<file path="src/rtl/vga_timing_gen_pkg.sv">
// Shared constants and helpers for the VGA timing generator.
// Defaults describe the standard 640x480@60 Hz mode.
package vga_timing_pkg;

    localparam int DEF_CNT_W    = 11;
    localparam int DEF_H_ACTIVE = 640;
    localparam int DEF_H_FP     = 16;
    localparam int DEF_H_SYNC   = 96;
    localparam int DEF_H_BP     = 48;
    localparam int DEF_V_ACTIVE = 480;
    localparam int DEF_V_FP     = 10;
    localparam int DEF_V_SYNC   = 2;
    localparam int DEF_V_BP     = 33;

    // Total period of one axis: visible region plus porches and sync.
    function automatic int calc_total(input int active, input int fp,
                                      input int sync, input int bp);
        return active + fp + sync + bp;
    endfunction

    // True when a period of 'total' counts is representable in 'width' bits.
    function automatic bit total_fits(input int total, input int width);
        return (total >= 1) && (longint'(total) <= (longint'(1) << width));
    endfunction

endpackage

</file>
<file path="src/rtl/vga_timing_gen_mod_counter.sv">
// Enable-gated modulo counter with terminal-count flag and reset-load value.
// Also exposes the next-state value so callers can register decodes in step.
module mod_counter #(
    parameter int             W       = 11,
    parameter int             MOD     = 800,
    parameter logic [W-1:0]   RST_VAL = '0
) (
    input  logic         clk,
    input  logic         rst_n,
    input  logic         en,
    output logic [W-1:0] cnt,
    output logic [W-1:0] cnt_nxt,
    output logic         wrap
);
    localparam logic [W-1:0] LAST = W'(MOD - 1);

    logic [W-1:0] cnt_q;
    logic [W-1:0] cnt_d;

    // Next count: advance when enabled, returning to zero after LAST.
    always_comb begin
        wrap  = (cnt_q == LAST);
        cnt_d = cnt_q;
        if (en) begin
            cnt_d = wrap ? '0 : cnt_q + 1'b1;
        end
    end

    // Count register, loaded with RST_VAL during reset.
    always_ff @(posedge clk or negedge rst_n) begin
        if (!rst_n) cnt_q <= RST_VAL;
        else        cnt_q <= cnt_d;
    end

    assign cnt     = cnt_q;
    assign cnt_nxt = cnt_d;
endmodule

</file>
<file path="src/rtl/vga_timing_gen.sv">
// VGA raster timing generator: horizontal/vertical counters plus registered
// de/h_sync/v_sync decodes and pix_ce-qualified line/frame end pulses.
module vga_timing_gen
    import vga_timing_pkg::*;
#(
    parameter int CNT_W    = DEF_CNT_W,
    parameter int H_ACTIVE = DEF_H_ACTIVE,
    parameter int H_FP     = DEF_H_FP,
    parameter int H_SYNC   = DEF_H_SYNC,
    parameter int H_BP     = DEF_H_BP,
    parameter int V_ACTIVE = DEF_V_ACTIVE,
    parameter int V_FP     = DEF_V_FP,
    parameter int V_SYNC   = DEF_V_SYNC,
    parameter int V_BP     = DEF_V_BP,
    parameter bit HS_POL   = 1'b0,
    parameter bit VS_POL   = 1'b0
) (
    input  logic             clk,
    input  logic             rst,
    input  logic             pix_ce,
    output logic [CNT_W-1:0] x_axis,
    output logic [CNT_W-1:0] y_axis,
    output logic             h_sync,
    output logic             v_sync,
    output logic             de,
    output logic             line_end,
    output logic             frame_end
);
    localparam int H_TOTAL = calc_total(H_ACTIVE, H_FP, H_SYNC, H_BP);
    localparam int V_TOTAL = calc_total(V_ACTIVE, V_FP, V_SYNC, V_BP);

    if (CNT_W < 1 || H_ACTIVE < 1 || H_FP < 1 || H_SYNC < 1 || H_BP < 1 ||
        V_ACTIVE < 1 || V_FP < 1 || V_SYNC < 1 || V_BP < 1 ||
        !total_fits(H_TOTAL, CNT_W) || !total_fits(V_TOTAL, CNT_W)) begin : g_param_err
        $fatal(1, "vga_timing_gen: illegal timing parameters");
    end

    localparam logic [CNT_W-1:0] H_LAST   = CNT_W'(H_TOTAL - 1);
    localparam logic [CNT_W-1:0] V_LAST   = CNT_W'(V_TOTAL - 1);
    localparam logic [CNT_W-1:0] H_ACT    = CNT_W'(H_ACTIVE);
    localparam logic [CNT_W-1:0] V_ACT    = CNT_W'(V_ACTIVE);
    localparam logic [CNT_W-1:0] HS_START = CNT_W'(H_ACTIVE + H_FP);
    localparam logic [CNT_W-1:0] HS_END   = CNT_W'(H_ACTIVE + H_FP + H_SYNC);
    localparam logic [CNT_W-1:0] VS_START = CNT_W'(V_ACTIVE + V_FP);
    localparam logic [CNT_W-1:0] VS_END   = CNT_W'(V_ACTIVE + V_FP + V_SYNC);

    logic [CNT_W-1:0] x_nxt;
    logic [CNT_W-1:0] y_nxt;
    logic             h_wrap;
    logic             v_wrap;

    // Reset parks both counters on the last pixel of the frame so the first
    // enabled pixel after release produces frame_end and lands on (0,0).
    mod_counter #(.W(CNT_W), .MOD(H_TOTAL), .RST_VAL(H_LAST)) u_h_cnt (
        .clk     (clk),
        .rst_n   (rst),
        .en      (pix_ce),
        .cnt     (x_axis),
        .cnt_nxt (x_nxt),
        .wrap    (h_wrap)
    );

    mod_counter #(.W(CNT_W), .MOD(V_TOTAL), .RST_VAL(V_LAST)) u_v_cnt (
        .clk     (clk),
        .rst_n   (rst),
        .en      (pix_ce & h_wrap),
        .cnt     (y_axis),
        .cnt_nxt (y_nxt),
        .wrap    (v_wrap)
    );

    logic de_q, de_d;
    logic h_sync_q, h_sync_d;
    logic v_sync_q, v_sync_d;

    // Decode from the next counter values so the registered outputs line up
    // with the counters in the same cycle.
    always_comb begin
        de_d     = (x_nxt < H_ACT) && (y_nxt < V_ACT);
        h_sync_d = ((x_nxt >= HS_START) && (x_nxt < HS_END)) ? HS_POL : ~HS_POL;
        v_sync_d = ((y_nxt >= VS_START) && (y_nxt < VS_END)) ? VS_POL : ~VS_POL;
    end

    // Registered, glitch-free display enable and sync outputs.
    always_ff @(posedge clk or negedge rst) begin
        if (!rst) begin
            de_q     <= 1'b0;
            h_sync_q <= ~HS_POL;
            v_sync_q <= ~VS_POL;
        end else begin
            de_q     <= de_d;
            h_sync_q <= h_sync_d;
            v_sync_q <= v_sync_d;
        end
    end

    assign de     = de_q;
    assign h_sync = h_sync_q;
    assign v_sync = v_sync_q;

    // Pulses are masked by reset so the parked counters never fake an end.
    assign line_end  = rst & pix_ce & h_wrap;
    assign frame_end = line_end & v_wrap;
endmodule
</file>
<file path="config.mk">
export PLATFORM = ihp-sg13g2
export DESIGN_NAME = vga_timing_gen
export DESIGN_NICKNAME = d
export VERILOG_FILES = /design/src/rtl/vga_timing_gen_pkg.sv /design/src/rtl/vga_timing_gen_mod_counter.sv /design/src/rtl/vga_timing_gen.sv
export SDC_FILE = /design/constraint.sdc
export NUM_CORES = 1
export LEC_CHECK = 0
export BUFFER_PORTS_ARGS = -buffer_cell sg13g2_buf_2
export CAP_MARGIN = 15
export CELL_PAD_IN_SITES_DETAIL_PLACEMENT = 2
export CELL_PAD_IN_SITES_GLOBAL_PLACEMENT = 2
export CORE_MARGIN = 22
export CORE_UTILIZATION = 36
export DETAILED_ROUTE_END_ITERATION = 10
export HOLD_SLACK_MARGIN = 0.08
export PLACE_DENSITY = 0.82
export SYNTH_ARGS = -nofsm -noshare
export SYNTH_HDL_FRONTEND = slang
export SYNTH_SLANG_ARGS = --single-unit
</file>
<file path="constraint.sdc">
create_clock -name clk -period 1.63 [get_ports clk]
set_input_delay 0.0815 -clock clk [delete_from_list [all_inputs] [get_ports clk]]
set_output_delay 0.0815 -clock clk [all_outputs]
set_load 0.05 [all_outputs]
</file>
# After elaboration in Yosys (flattened, before gate mapping)
# Cells that the tools add are included.
word_totals:
  register_bits: 25
  in_bits: 3
  output_inout_bits: 27
  elab_cells: 28
op_classes:
  add_sub_neg: 2
  order_cmp: 6
  n_eq_ne: 2
  muxes: 6
  bitwise: 4
  n_reduce_logical: 3
op_table:
  columns: ["operator", "n"]
  rows:
  - ["11-bit 2-to-1 mux", 4]
  - ["11-bit by 1-bit adder with 11-bit output (second input constant)", 2]
  - ["11-bit by 10-bit equality test with 1-bit output (second input constant)", 2]
  - ["11-bit by 10-bit < comparator with 1-bit output (second input constant)", 2]
  - ["11-bit by 9-bit < comparator with 1-bit output (second input constant)", 2]
  - ["11-bit by 10-bit >= comparator with 1-bit output (second input constant)", 1]
  - ["11-bit by 9-bit >= comparator with 1-bit output (second input constant)", 1]
  - ["1-bit AND", 4]
  - ["1-bit logical AND", 3]
  - ["1-bit 2-to-1 mux", 2]

# Longest topological paths before layout
# Gate-level depths: netlist (run 1).
depth:
  ltp_word: 6
  ltp_mapped: 7
  ltp_nobuf: 6

# Modules after synthesis
# Synthesis (run 1) repeated with hierarchy kept, for this count alone.
hier_totals:
  cells_unflattened: 131
  hier_area_um2: 2297.0
by_module_without_submodules:
  columns: ["module", "instances", "cells_per_inst", "area_per_inst_um2", "seq_area_each_um2"]
  rows:
  - ["mod_counter at u_h_cnt", 1, 60, 1021.5, 538.9]
  - ["mod_counter at u_v_cnt", 1, 49, 939.9, 538.9]
  - ["vga_timing_gen", 1, 22, 335.7, 147.0]

# Least setup slack after synthesis (run 1)
# Ideal clock, no wire load.
synth_timing:
  path_kind: "reg2reg"
  startpoint: "reg u_h_cnt.cnt_q[5] (netlist: u_h_cnt.cnt[5])"
  endpoint: "reg de_q (netlist: de)"
  setup_time_ns: 0.130
  arrival_time_ns: 1.318
  required_time_ns: 1.500
  path_slack_ns: 0.182
  path_stages_with_launch: 7
  path_buffers: 0
  period_less_slack_ns: 1.448
  cell_sequence: "dfrbpq_1 or2_1 nor4_2 nand3_1 a221oi_1 a21oi_1 nor3_1"
synth_via:
  elab_chain_cells: 5
  elab_cells_between_ends: 9
  cone_classes: "1 x add/sub; 2 x order compare; 1 x eq/ne; 3 x mux; 1 x bitwise; 1 x reduce/logical"
synth_lines:
  columns: ["element", "line_no", "text"]
  rows:
  - ["start, declared", "vga_timing_gen_mod_counter.sv:17", "logic [W-1:0] cnt_q;"]
  - ["start signal, assigned", "vga_timing_gen_mod_counter.sv:32", "else cnt_q <= cnt_d;"]
  - ["11-bit by 1-bit adder with 11-bit output or 11-bit by 10-bit equality test with 1-bit output (tied branches)", "vga_timing_gen_mod_counter.sv:25, vga_timing_gen_mod_counter.sv:22", null]
  - ["11-bit 2-to-1 mux or 1-bit AND (tied branches)", "vga_timing_gen_mod_counter.sv:25, vga_timing_gen.sv:66", null]
  - ["11-bit 2-to-1 mux", "vga_timing_gen_mod_counter.sv:24", "if (en) begin"]
  - ["11-bit by 10-bit < comparator with 1-bit output or 11-bit by 9-bit < comparator with 1-bit output (tied branches)", "vga_timing_gen.sv:79", "de_d = (x_nxt < H_ACT) && (y_nxt < V_ACT);"]
  - ["1-bit logical AND (*)", "vga_timing_gen.sv:79", null]
  - ["via de_d", "vga_timing_gen.sv:72", "logic de_q, de_d;"]
  - ["end signal, assigned", "vga_timing_gen.sv:87", "de_q <= 1'b0;"]
  - ["end signal, assigned", "vga_timing_gen.sv:91", "de_q <= de_d;"]
  - ["end, declared", "vga_timing_gen.sv:72", null]
# The timed path passes the listed nets; every way through them passes the cells marked *.

# Final worst setup path (run 1)
layout_timing:
  startpoint: "reg u_h_cnt.cnt_q[10] (netlist: u_h_cnt.cnt[10])"
  endpoint: "reg v_sync_q (netlist: v_sync)"
layout_via:
  elab_chain_cells: 6
  elab_cells_between_ends: 7
  cone_classes: "2 x order compare; 1 x eq/ne; 2 x mux; 1 x bitwise; 1 x reduce/logical"
layout_lines:
  columns: ["element", "line_no", "text"]
  rows:
  - ["11-bit by 10-bit equality test with 1-bit output (*)", "vga_timing_gen_mod_counter.sv:22", "wrap = (cnt_q == LAST);"]
  - ["1-bit AND (*)", "vga_timing_gen.sv:66", ".en (pix_ce & h_wrap),"]
  - ["11-bit 2-to-1 mux (*)", "vga_timing_gen_mod_counter.sv:24", null]
  - ["11-bit by 9-bit >= comparator with 1-bit output or 11-bit by 9-bit < comparator with 1-bit output (tied branches)", "vga_timing_gen.sv:81", "v_sync_d = ((y_nxt >= VS_START) && (y_nxt < VS_END)) ? VS_POL : ~VS_POL;"]
  - ["1-bit logical AND (*)", "vga_timing_gen.sv:81", null]
  - ["1-bit 2-to-1 mux (*)", "vga_timing_gen.sv:81", null]
  - ["end signal, assigned", "vga_timing_gen.sv:89", "v_sync_q <= ~VS_POL;"]
  - ["end signal, assigned", "vga_timing_gen.sv:93", "v_sync_q <= v_sync_d;"]
  - ["end, declared", "vga_timing_gen.sv:74", "logic v_sync_q, v_sync_d;"]
# Every way passes the cells marked *; elsewhere a longest branch is shown, timed or not.

==> qor.log, run 1 <==
qor: cts.ctsRootBufferMaster sg13g2_buf_4
qor: power_and_ir_drop.p_leak 209 nW
qor: critical_path.top_cell_family_by_delay_on_the_critical_path simple AND/OR/NAND/NOR gates
qor: timing.final-setup-viol-count 0
qor: cts.clkSlewWorstSetupHoldPaths 0.05 ns
qor: placement.dpl.hpwl 3.96 mm
qor: critical_path.critical_path_depth 6
qor: final_layout.final_cell_mix sg13g2_buf_2 (29), sg13g2_dfrbpq_1 (25), sg13g2_inv_1 (17)
qor: timing.max_fanout_violation_count 0
qor: grt.first_global_vias 1126
qor: floorplan.ioPinCount 30
qor: drt.detailedRoute.firstIterationViolations 56
qor: critical_path.data_required_time_at_the_worst_endpoint 1.71 ns
qor: power_and_ir_drop.power.density 611 nW/um2
qor: grt.grt_usage 0.0472
qor: critical_path.worst_setup_path_startpoint u_h_cnt.cnt[10]
qor: critical_path.timing.critical_path.arrival 1.58 ns
qor: timing.final.setup.tns 0 ns
qor: final_layout.diodes_inserted 0
qor: power_and_ir_drop.peakVddDrop 3.04 mV
qor: timing.final.period_utilization 0.922
qor: timing.slew_headroom 0.891
qor: min_path.holdPathStages 3
qor: timing.tightestPinTransition 0.274 ns
qor: drt.post_drt_via_cell_ratio 5.91
qor: timing.finalWorstPathRequiredPeriod 1.50 ns
qor: critical_path.path_class reg -> reg
qor: synth.ys_seq_area_frac 0.552
qor: min_path.worstHoldStart pix_ce
qor: power_and_ir_drop.clock_share_of_power 0.160
qor: floorplan.core_area 5910 um2
qor: floorplan.die_width 123 um
qor: cts.numCtsBuffers 5
qor: critical_path.crit_path_start_kind register
qor: cts.clk_sink_count 25
qor: placement.post-place-ws 0.125 ns
qor: timing.fin_worst_skew 0.00438 ns
qor: final_layout.drive_above_1_share 0.222
qor: status.status complete, no violations
qor: cts.clock_tree.buffer_depth 2
qor: power_and_ir_drop.sw_frac_of_total 0.277
qor: min_path.hold_path.class in -> reg
qor: timing.setup_slack 0.127 ns
qor: final_layout.layoutNonFillerInstCount 171
qor: critical_path.worst_r2r_path_depth 6
qor: floorplan.starting_density 0.375
qor: cts.source_to_sink_clock_delay_at_the_later_pin_of_the_worst_skew_pair 0.20 ns
qor: final_layout.sequential_cell_area 1220 um2
qor: placement.gp_congestion 0.497
qor: synth.ys.warnings.count 1
qor: drt.drc 0
qor: drt.wire_per_inst 29.3 um
qor: floorplan.num_tapcells 0
qor: drt.postRouteWirelength 5.01 mm
qor: drt.drtPass1Iterations 4
qor: timing.final-max-slew-violation-count 0
qor: flow_run.maxCapViolations 0
qor: critical_path.path_cells or2_1 > nor4_2 > nand4_1 > o21ai_1 > nand3_1 > nor3_2
qor: placement.dpl.cell_count 158
qor: cts.htree_levels 2
qor: critical_path.cp_slowest_stage_delay 0.32 ns
qor: critical_path.crit-reg2reg-launch u_h_cnt.cnt[10]
qor: critical_path.worst-path-max-fanout 6
qor: power_and_ir_drop.internal_power_component 1.18 mW
qor: placement.placement.io_buffers 29
qor: synth.netlist_area_before_placement 2220 um2
qor: floorplan.die_y 123 um
qor: grt.grt_pass1_wl 7.91 mm
qor: drt.ant_nets 0
qor: final_layout.multiInputGateArea 898 um2
qor: synth.postSynthCellCount 121
qor: critical_path.cp.buffers_inverters 0
qor: synth.number_of_register_bits_inferred_by_synthesis 25
qor: power_and_ir_drop.sequential_share_of_power 0.602
qor: critical_path.slowest_cell_on_crit_path sg13g2_nand4_1
qor: final_layout.fillerInstances 397
qor: drt.via_count 1011
qor: critical_path.critical_path_capture_point_type register
qor: final_layout.final_common_cell sg13g2_buf_2
qor: final_layout.number_of_nets_at_the_end_of_the_flow 173
qor: power_and_ir_drop.p_comb_frac 0.238
qor: grt.grt_antenna_before_repair 0
qor: cts.cts_tree built
qor: synth.post_synthesis_average_cell_area 18.3 um2
qor: power_and_ir_drop.totalPowerFinal 1.63 mW
qor: synth.syn-num-nets 124
qor: timing.finalHoldViolCount 0
qor: synth.synthDistinctLibCells 23
qor: final_layout.area.growth.synth_to_final 20.4%
qor: power_and_ir_drop.p_sw 0.451 mW
qor: grt.grt_max_degree 9
qor: floorplan.floorplan.rows 20
qor: timing.fmax 0.665 GHz
qor: floorplan.design.die.area 15000 um2
qor: grt.grt_overflow 0
path summary, 6_finish.rpt:
kind,to,slack [ns]
max in group asynchronous,u_h_cnt.cnt[3],0.86
worst max register to register,v_sync,0.13
min in group asynchronous,u_v_cnt.cnt[3],0.45
worst max-delay path,v_sync,0.13
worst min-delay path,u_h_cnt.cnt[1],0.14
worst min register to register,u_h_cnt.cnt[0],0.31
synthesized netlist by cell type:
cell type	count	area [um2]
sg13g2_and2_1	1	9.07
sg13g2_nand3b_1	1	12.7
sg13g2_nor3_1	6	54.4
sg13g2_and3_1	1	12.7
sg13g2_and4_1	4	58.1
sg13g2_a221oi_1	2	29.0
sg13g2_nand2_1	7	50.8
sg13g2_inv_1	14	76.2
sg13g2_nand2b_1	2	18.1
sg13g2_xor2_1	1	14.5
sg13g2_nand3_1	12	109
sg13g2_nor4_1	2	21.8
sg13g2_a21o_1	5	63.5
sg13g2_nor4_2	2	43.5
sg13g2_o21ai_1	5	45.4
sg13g2_buf_8	1	23.6
sg13g2_or2_1	3	27.2
sg13g2_dfrbpq_1	25	1220
sg13g2_a21oi_1	2	18.1
sg13g2_xnor2_1	14	203
sg13g2_nand4_1	4	43.5
sg13g2_nor2_1	6	43.5
sg13g2_nor3_2	1	16.3
worst min-delay path, delay by kind of cell:
kind | cells | cell delay (ns)
buffers and inverters | 1 | 0.06
AND/OR/NAND/NOR | 1 | 0.09
XOR/XNOR | 1 | 0.07
cell type report:
| type | instances | share of cell area |
|---|---|---|
| Clock buffer | 5 | 0.0272 |
| Clock inverter | 3 | 0.00611 |
| Inverter | 14 | 0.0285 |
| Multi-Input combinational cell | 81 | 0.336 |
| Sequential cell | 25 | 0.459 |
| Timing Repair Buffer | 43 | 0.143 |
per-stage QoR:
step	cell area [um2]	utilization	hold slack [ns]
floorplan	2220	-	0.160
global placement	2520	0.427	0.248
detailed placement	2520	0.427	0.260
CTS	2630	0.445	0.0884
global route	2670	0.452	0.128
finish	2670	0.452	0.143
power by group through the flow:
stage,Clock [mW],Combinational (mW),Sequential [mW]
2_1_floorplan,0,0.222,1.03
3_3_place_gp,0,0.374,0.989
3_5_place_dp,0,0.389,0.997
4_1_cts,0.268,0.394,0.984
5_1_grt,0.288,0.418,0.989
6_report,0.261,0.389,0.982
what timing repair did:
action                     CTS  global route
setup endpoints to repair    1             2
hold buffers                 1             1
resized for setup            1             0
pin swaps                    0             1
hold endpoints to repair     1             1
setup buffers                0             3
registers in the layout, indices dropped and copies added, names as in the netlist:
signal and cells:
de 1, h_sync 1, u_h_cnt.cnt 11, u_v_cnt.cnt 11, v_sync 1
cells by family (layout without fill, tap and decap cells):
family / count (synthesis) / count (layout) / synth area share
and+or+nand+nor: 52 / 52 / 0.235
DFF: 25 / 25 / 0.552
xor gates and xnor gates: 15 / 15 / 0.0981
buffers and inverters: 15 / 65 / 0.0450
AOI/OAI and AO/OA: 14 / 14 / 0.0703
routing by layer:
metal / track usage / vias to the layer above / wire [um]
Metal5: 0 / - / 0
Metal4: 0 / 0 / 8
Metal3: 0.0706 / 4 / 2110
Metal2: 0.125 / 467 / 2900
Metal1: - / 540 / -
Note: power is estimated with default switching activity, not from simulation.
==> run 2, diff against run 1 <==
--- a/config.mk
+++ b/config.mk
@@ -5,7 +5,7 @@
 export SDC_FILE = /design/constraint.sdc
 export NUM_CORES = 1
 export LEC_CHECK = 0
-export BUFFER_PORTS_ARGS = -buffer_cell sg13g2_buf_2
+export BUFFER_PORTS_ARGS = -buffer_cell sg13g2_buf_4
 export CAP_MARGIN = 15
 export CELL_PAD_IN_SITES_DETAIL_PLACEMENT = 2
 export CELL_PAD_IN_SITES_GLOBAL_PLACEMENT = 2
@@ -14,6 +14,7 @@
 export DETAILED_ROUTE_END_ITERATION = 10
 export HOLD_SLACK_MARGIN = 0.08
 export PLACE_DENSITY = 0.82
+export SLEW_MARGIN = 10
 export SYNTH_ARGS = -nofsm -noshare
 export SYNTH_HDL_FRONTEND = slang
 export SYNTH_SLANG_ARGS = --single-unit
==> run 2 against run 1 <==
  * Global-route usage about the same
  * Register-to-register slack gained 0.03 ns
  * Sequential share of layout area shrank 2.4 points
  * Clock power is 3% lower
  * Power increased by 1.8%
  * Critical endpoint is now line_end
==> qor.log, run 2 (synthesis results as in run 1) <==
qor: grt.grt_pass1_wl 7.94 mm
qor: drt.wire_per_inst 29.4 um
qor: floorplan.ioPinCount 30
qor: flow_run.maxCapViolations 0
qor: cts.ctsRootBufferMaster sg13g2_buf_4
qor: drt.via_count 1043
qor: drt.detailedRoute.firstIterationViolations 50
qor: cts.htree_levels 2
qor: placement.placement.io_buffers 29
qor: critical_path.critical_path_capture_point_type output pin
qor: final_layout.number_of_nets_at_the_end_of_the_flow 172
qor: drt.ant_nets 0
qor: power_and_ir_drop.peakVddDrop 7.19 mV
qor: timing.slew_headroom 0.890
qor: floorplan.num_tapcells 0
qor: final_layout.final_cell_mix sg13g2_buf_4 (34), sg13g2_dfrbpq_1 (25), sg13g2_inv_1 (17)
qor: drt.length_of_routed_metal4_wiring 37 um
qor: drt.drtPass1Iterations 4
qor: timing.final-setup-viol-count 0
qor: critical_path.slowest_cell_on_crit_path sg13g2_buf_1
qor: grt.grt_overflow 0
qor: drt.drc 0
qor: cts.clk_sink_count 25
qor: placement.dpl.cell_count 158
qor: min_path.whs_endpoint u_h_cnt.cnt[1]
qor: timing.max_fanout_violation_count 0
qor: final_layout.fillerInstances 368
qor: critical_path.crit_path_start_kind register
qor: critical_path.worst-path-max-fanout 8
qor: final_layout.diodes_inserted 0
qor: floorplan.core_area 5910 um2
qor: critical_path.path_cells nand2b_1 > nor4_2 > buf_1 > nand2_2 > nor2_1 > buf_4
qor: min_path.hold_path.class in -> reg
qor: floorplan.starting_density 0.375
qor: critical_path.crit-reg2reg-launch u_h_cnt.cnt[10]
qor: power_and_ir_drop.totalPowerFinal 1.66 mW
qor: critical_path.worst_r2r_path_depth 6
qor: min_path.worstHoldStart pix_ce
qor: grt.first_global_vias 1145
qor: final_layout.drive_above_1_share 0.224
qor: timing.fmax 0.679 GHz
qor: cts.numCtsBuffers 5
qor: drt.metal3RoutedLength 2.13 mm
qor: grt.grt_antenna_before_repair 0
qor: grt.grt_max_degree 9
qor: status.status complete, no violations
qor: cts.clock_tree.buffer_depth 2
qor: power_and_ir_drop.p_leak 208 nW
qor: critical_path.path_class reg -> out
qor: final_layout.post-route-util 0.477
qor: timing.fin_worst_skew 0.00341 ns
qor: drt.post_drt_via_cell_ratio 6.14
qor: timing.finalWorstPathRequiredPeriod 1.47 ns
qor: grt.grt_usage 0.0468
qor: timing.final.setup.tns 0 ns
qor: floorplan.floorplan.rows 20
qor: critical_path.data_required_time_at_the_worst_endpoint 1.55 ns
qor: cts.cts_tree built
qor: placement.gp_congestion 0.504
qor: timing.final-max-slew-violation-count 0
qor: power_and_ir_drop.power.density 588 nW/um2
qor: drt.postRouteWirelength 5.00 mm
qor: floorplan.design.die.area 15000 um2
qor: drt.wl_metal2 2.83 mm
qor: timing.finalHoldViolCount 0
qor: critical_path.r2r_slack 0.16 ns
qor: min_path.holdPathStages 3
qor: timing.tightestPinTransition 0.275 ns
qor: final_layout.area.growth.synth_to_final 27.1%
qor: placement.dpl.hpwl 3.92 mm
qor: critical_path.cp_slowest_stage_delay 0.23 ns
qor: cts.source_to_sink_clock_delay_at_the_later_pin_of_the_worst_skew_pair 0.19 ns
qor: timing.rsz0062_at_grt false
qor: timing.final.period_utilization 0.904
qor: final_layout.final_common_cell sg13g2_buf_4
qor: final_layout.layoutNonFillerInstCount 170
qor: critical_path.r2r_end v_sync
qor: floorplan.die_width 123 um
qor: floorplan.die_y 123 um
qor: cts.clkSlewWorstSetupHoldPaths 0.04 ns
qor: critical_path.timing.critical_path.arrival 1.39 ns
[run 2: changes by cell type in the layout (fill, tap and decap cells not counted), sizes merged]
cell | before | now
buf | 46 | 45
[run 2: routing by layer]
| layer | global-route usage | part of all wire | vias to the layer above |
|---|---|---|---|
| Metal1 | - | - | 535 |
| Metal2 | 0.122 | 0.57 | 499 |
| Metal3 | 0.0720 | 0.43 | 9 |
| Metal4 | 0 | 0.0074 | 0 |
| Metal5 | 0 | 0 | - |
[run 2: cell type report]
class                           count  area, um2  area share
Clock inverter                      3       16.3     0.00579
Multi-Input combinational cell     81        898       0.318
Inverter                           14       76.2      0.0270
Timing Repair Buffer               42        533       0.189
Clock buffer                        5       72.6      0.0257
Sequential cell                    25       1220       0.434
[run 2: worst max-delay path by stage]
stage	end	slack [ns]	startpoint	depth (start not counted)
after floorplan	de	0.18	u_h_cnt.cnt[5]	6
after detailed placement	v_sync	0.14	u_h_cnt.cnt[0]	6
after global placement	v_sync	0.25	u_h_cnt.cnt[10]	6
after global routing	v_sync	0.02	u_h_cnt.cnt[10]	6
after CTS	line_end	0.07	u_h_cnt.cnt[0]	6
final	line_end	0.16	u_h_cnt.cnt[0]	6
[run 2: critical path: cells and delay by family (launching register included)]
family	cells	cell delay, ns
flops	1	0.20
simple gates	4	0.63
buf+inv	2	0.37
[run 2: power breakdown]
part | switching, mW | internal, mW
Combinational | 0.268 | 0.155
Clock | 0.134 | 0.119
Sequential | 0.0430 | 0.941
[run 2: timing repair]
action	4_1_cts	5_1_grt
cloned	0	0
endpoints found under the hold margin	3	0
resized for setup	1	0
setup buffers	0	2
pin swaps	0	1
hold buffers	2	0
endpoints found under the setup margin	1	2
[run 2: per-stage QoR]
| step | worst slack [ns] | area (um2) | hold WS, ns |
|---|---|---|---|
| finish | 0.157 | 2820 | 0.160 |
| global route | 0.0173 | 2820 | 0.161 |
| CTS | 0.0683 | 2810 | 0.154 |
| detailed placement | 0.136 | 2680 | 0.244 |
| global placement | 0.254 | 2680 | 0.240 |
| floorplan | 0.182 | 2220 | 0.160 |
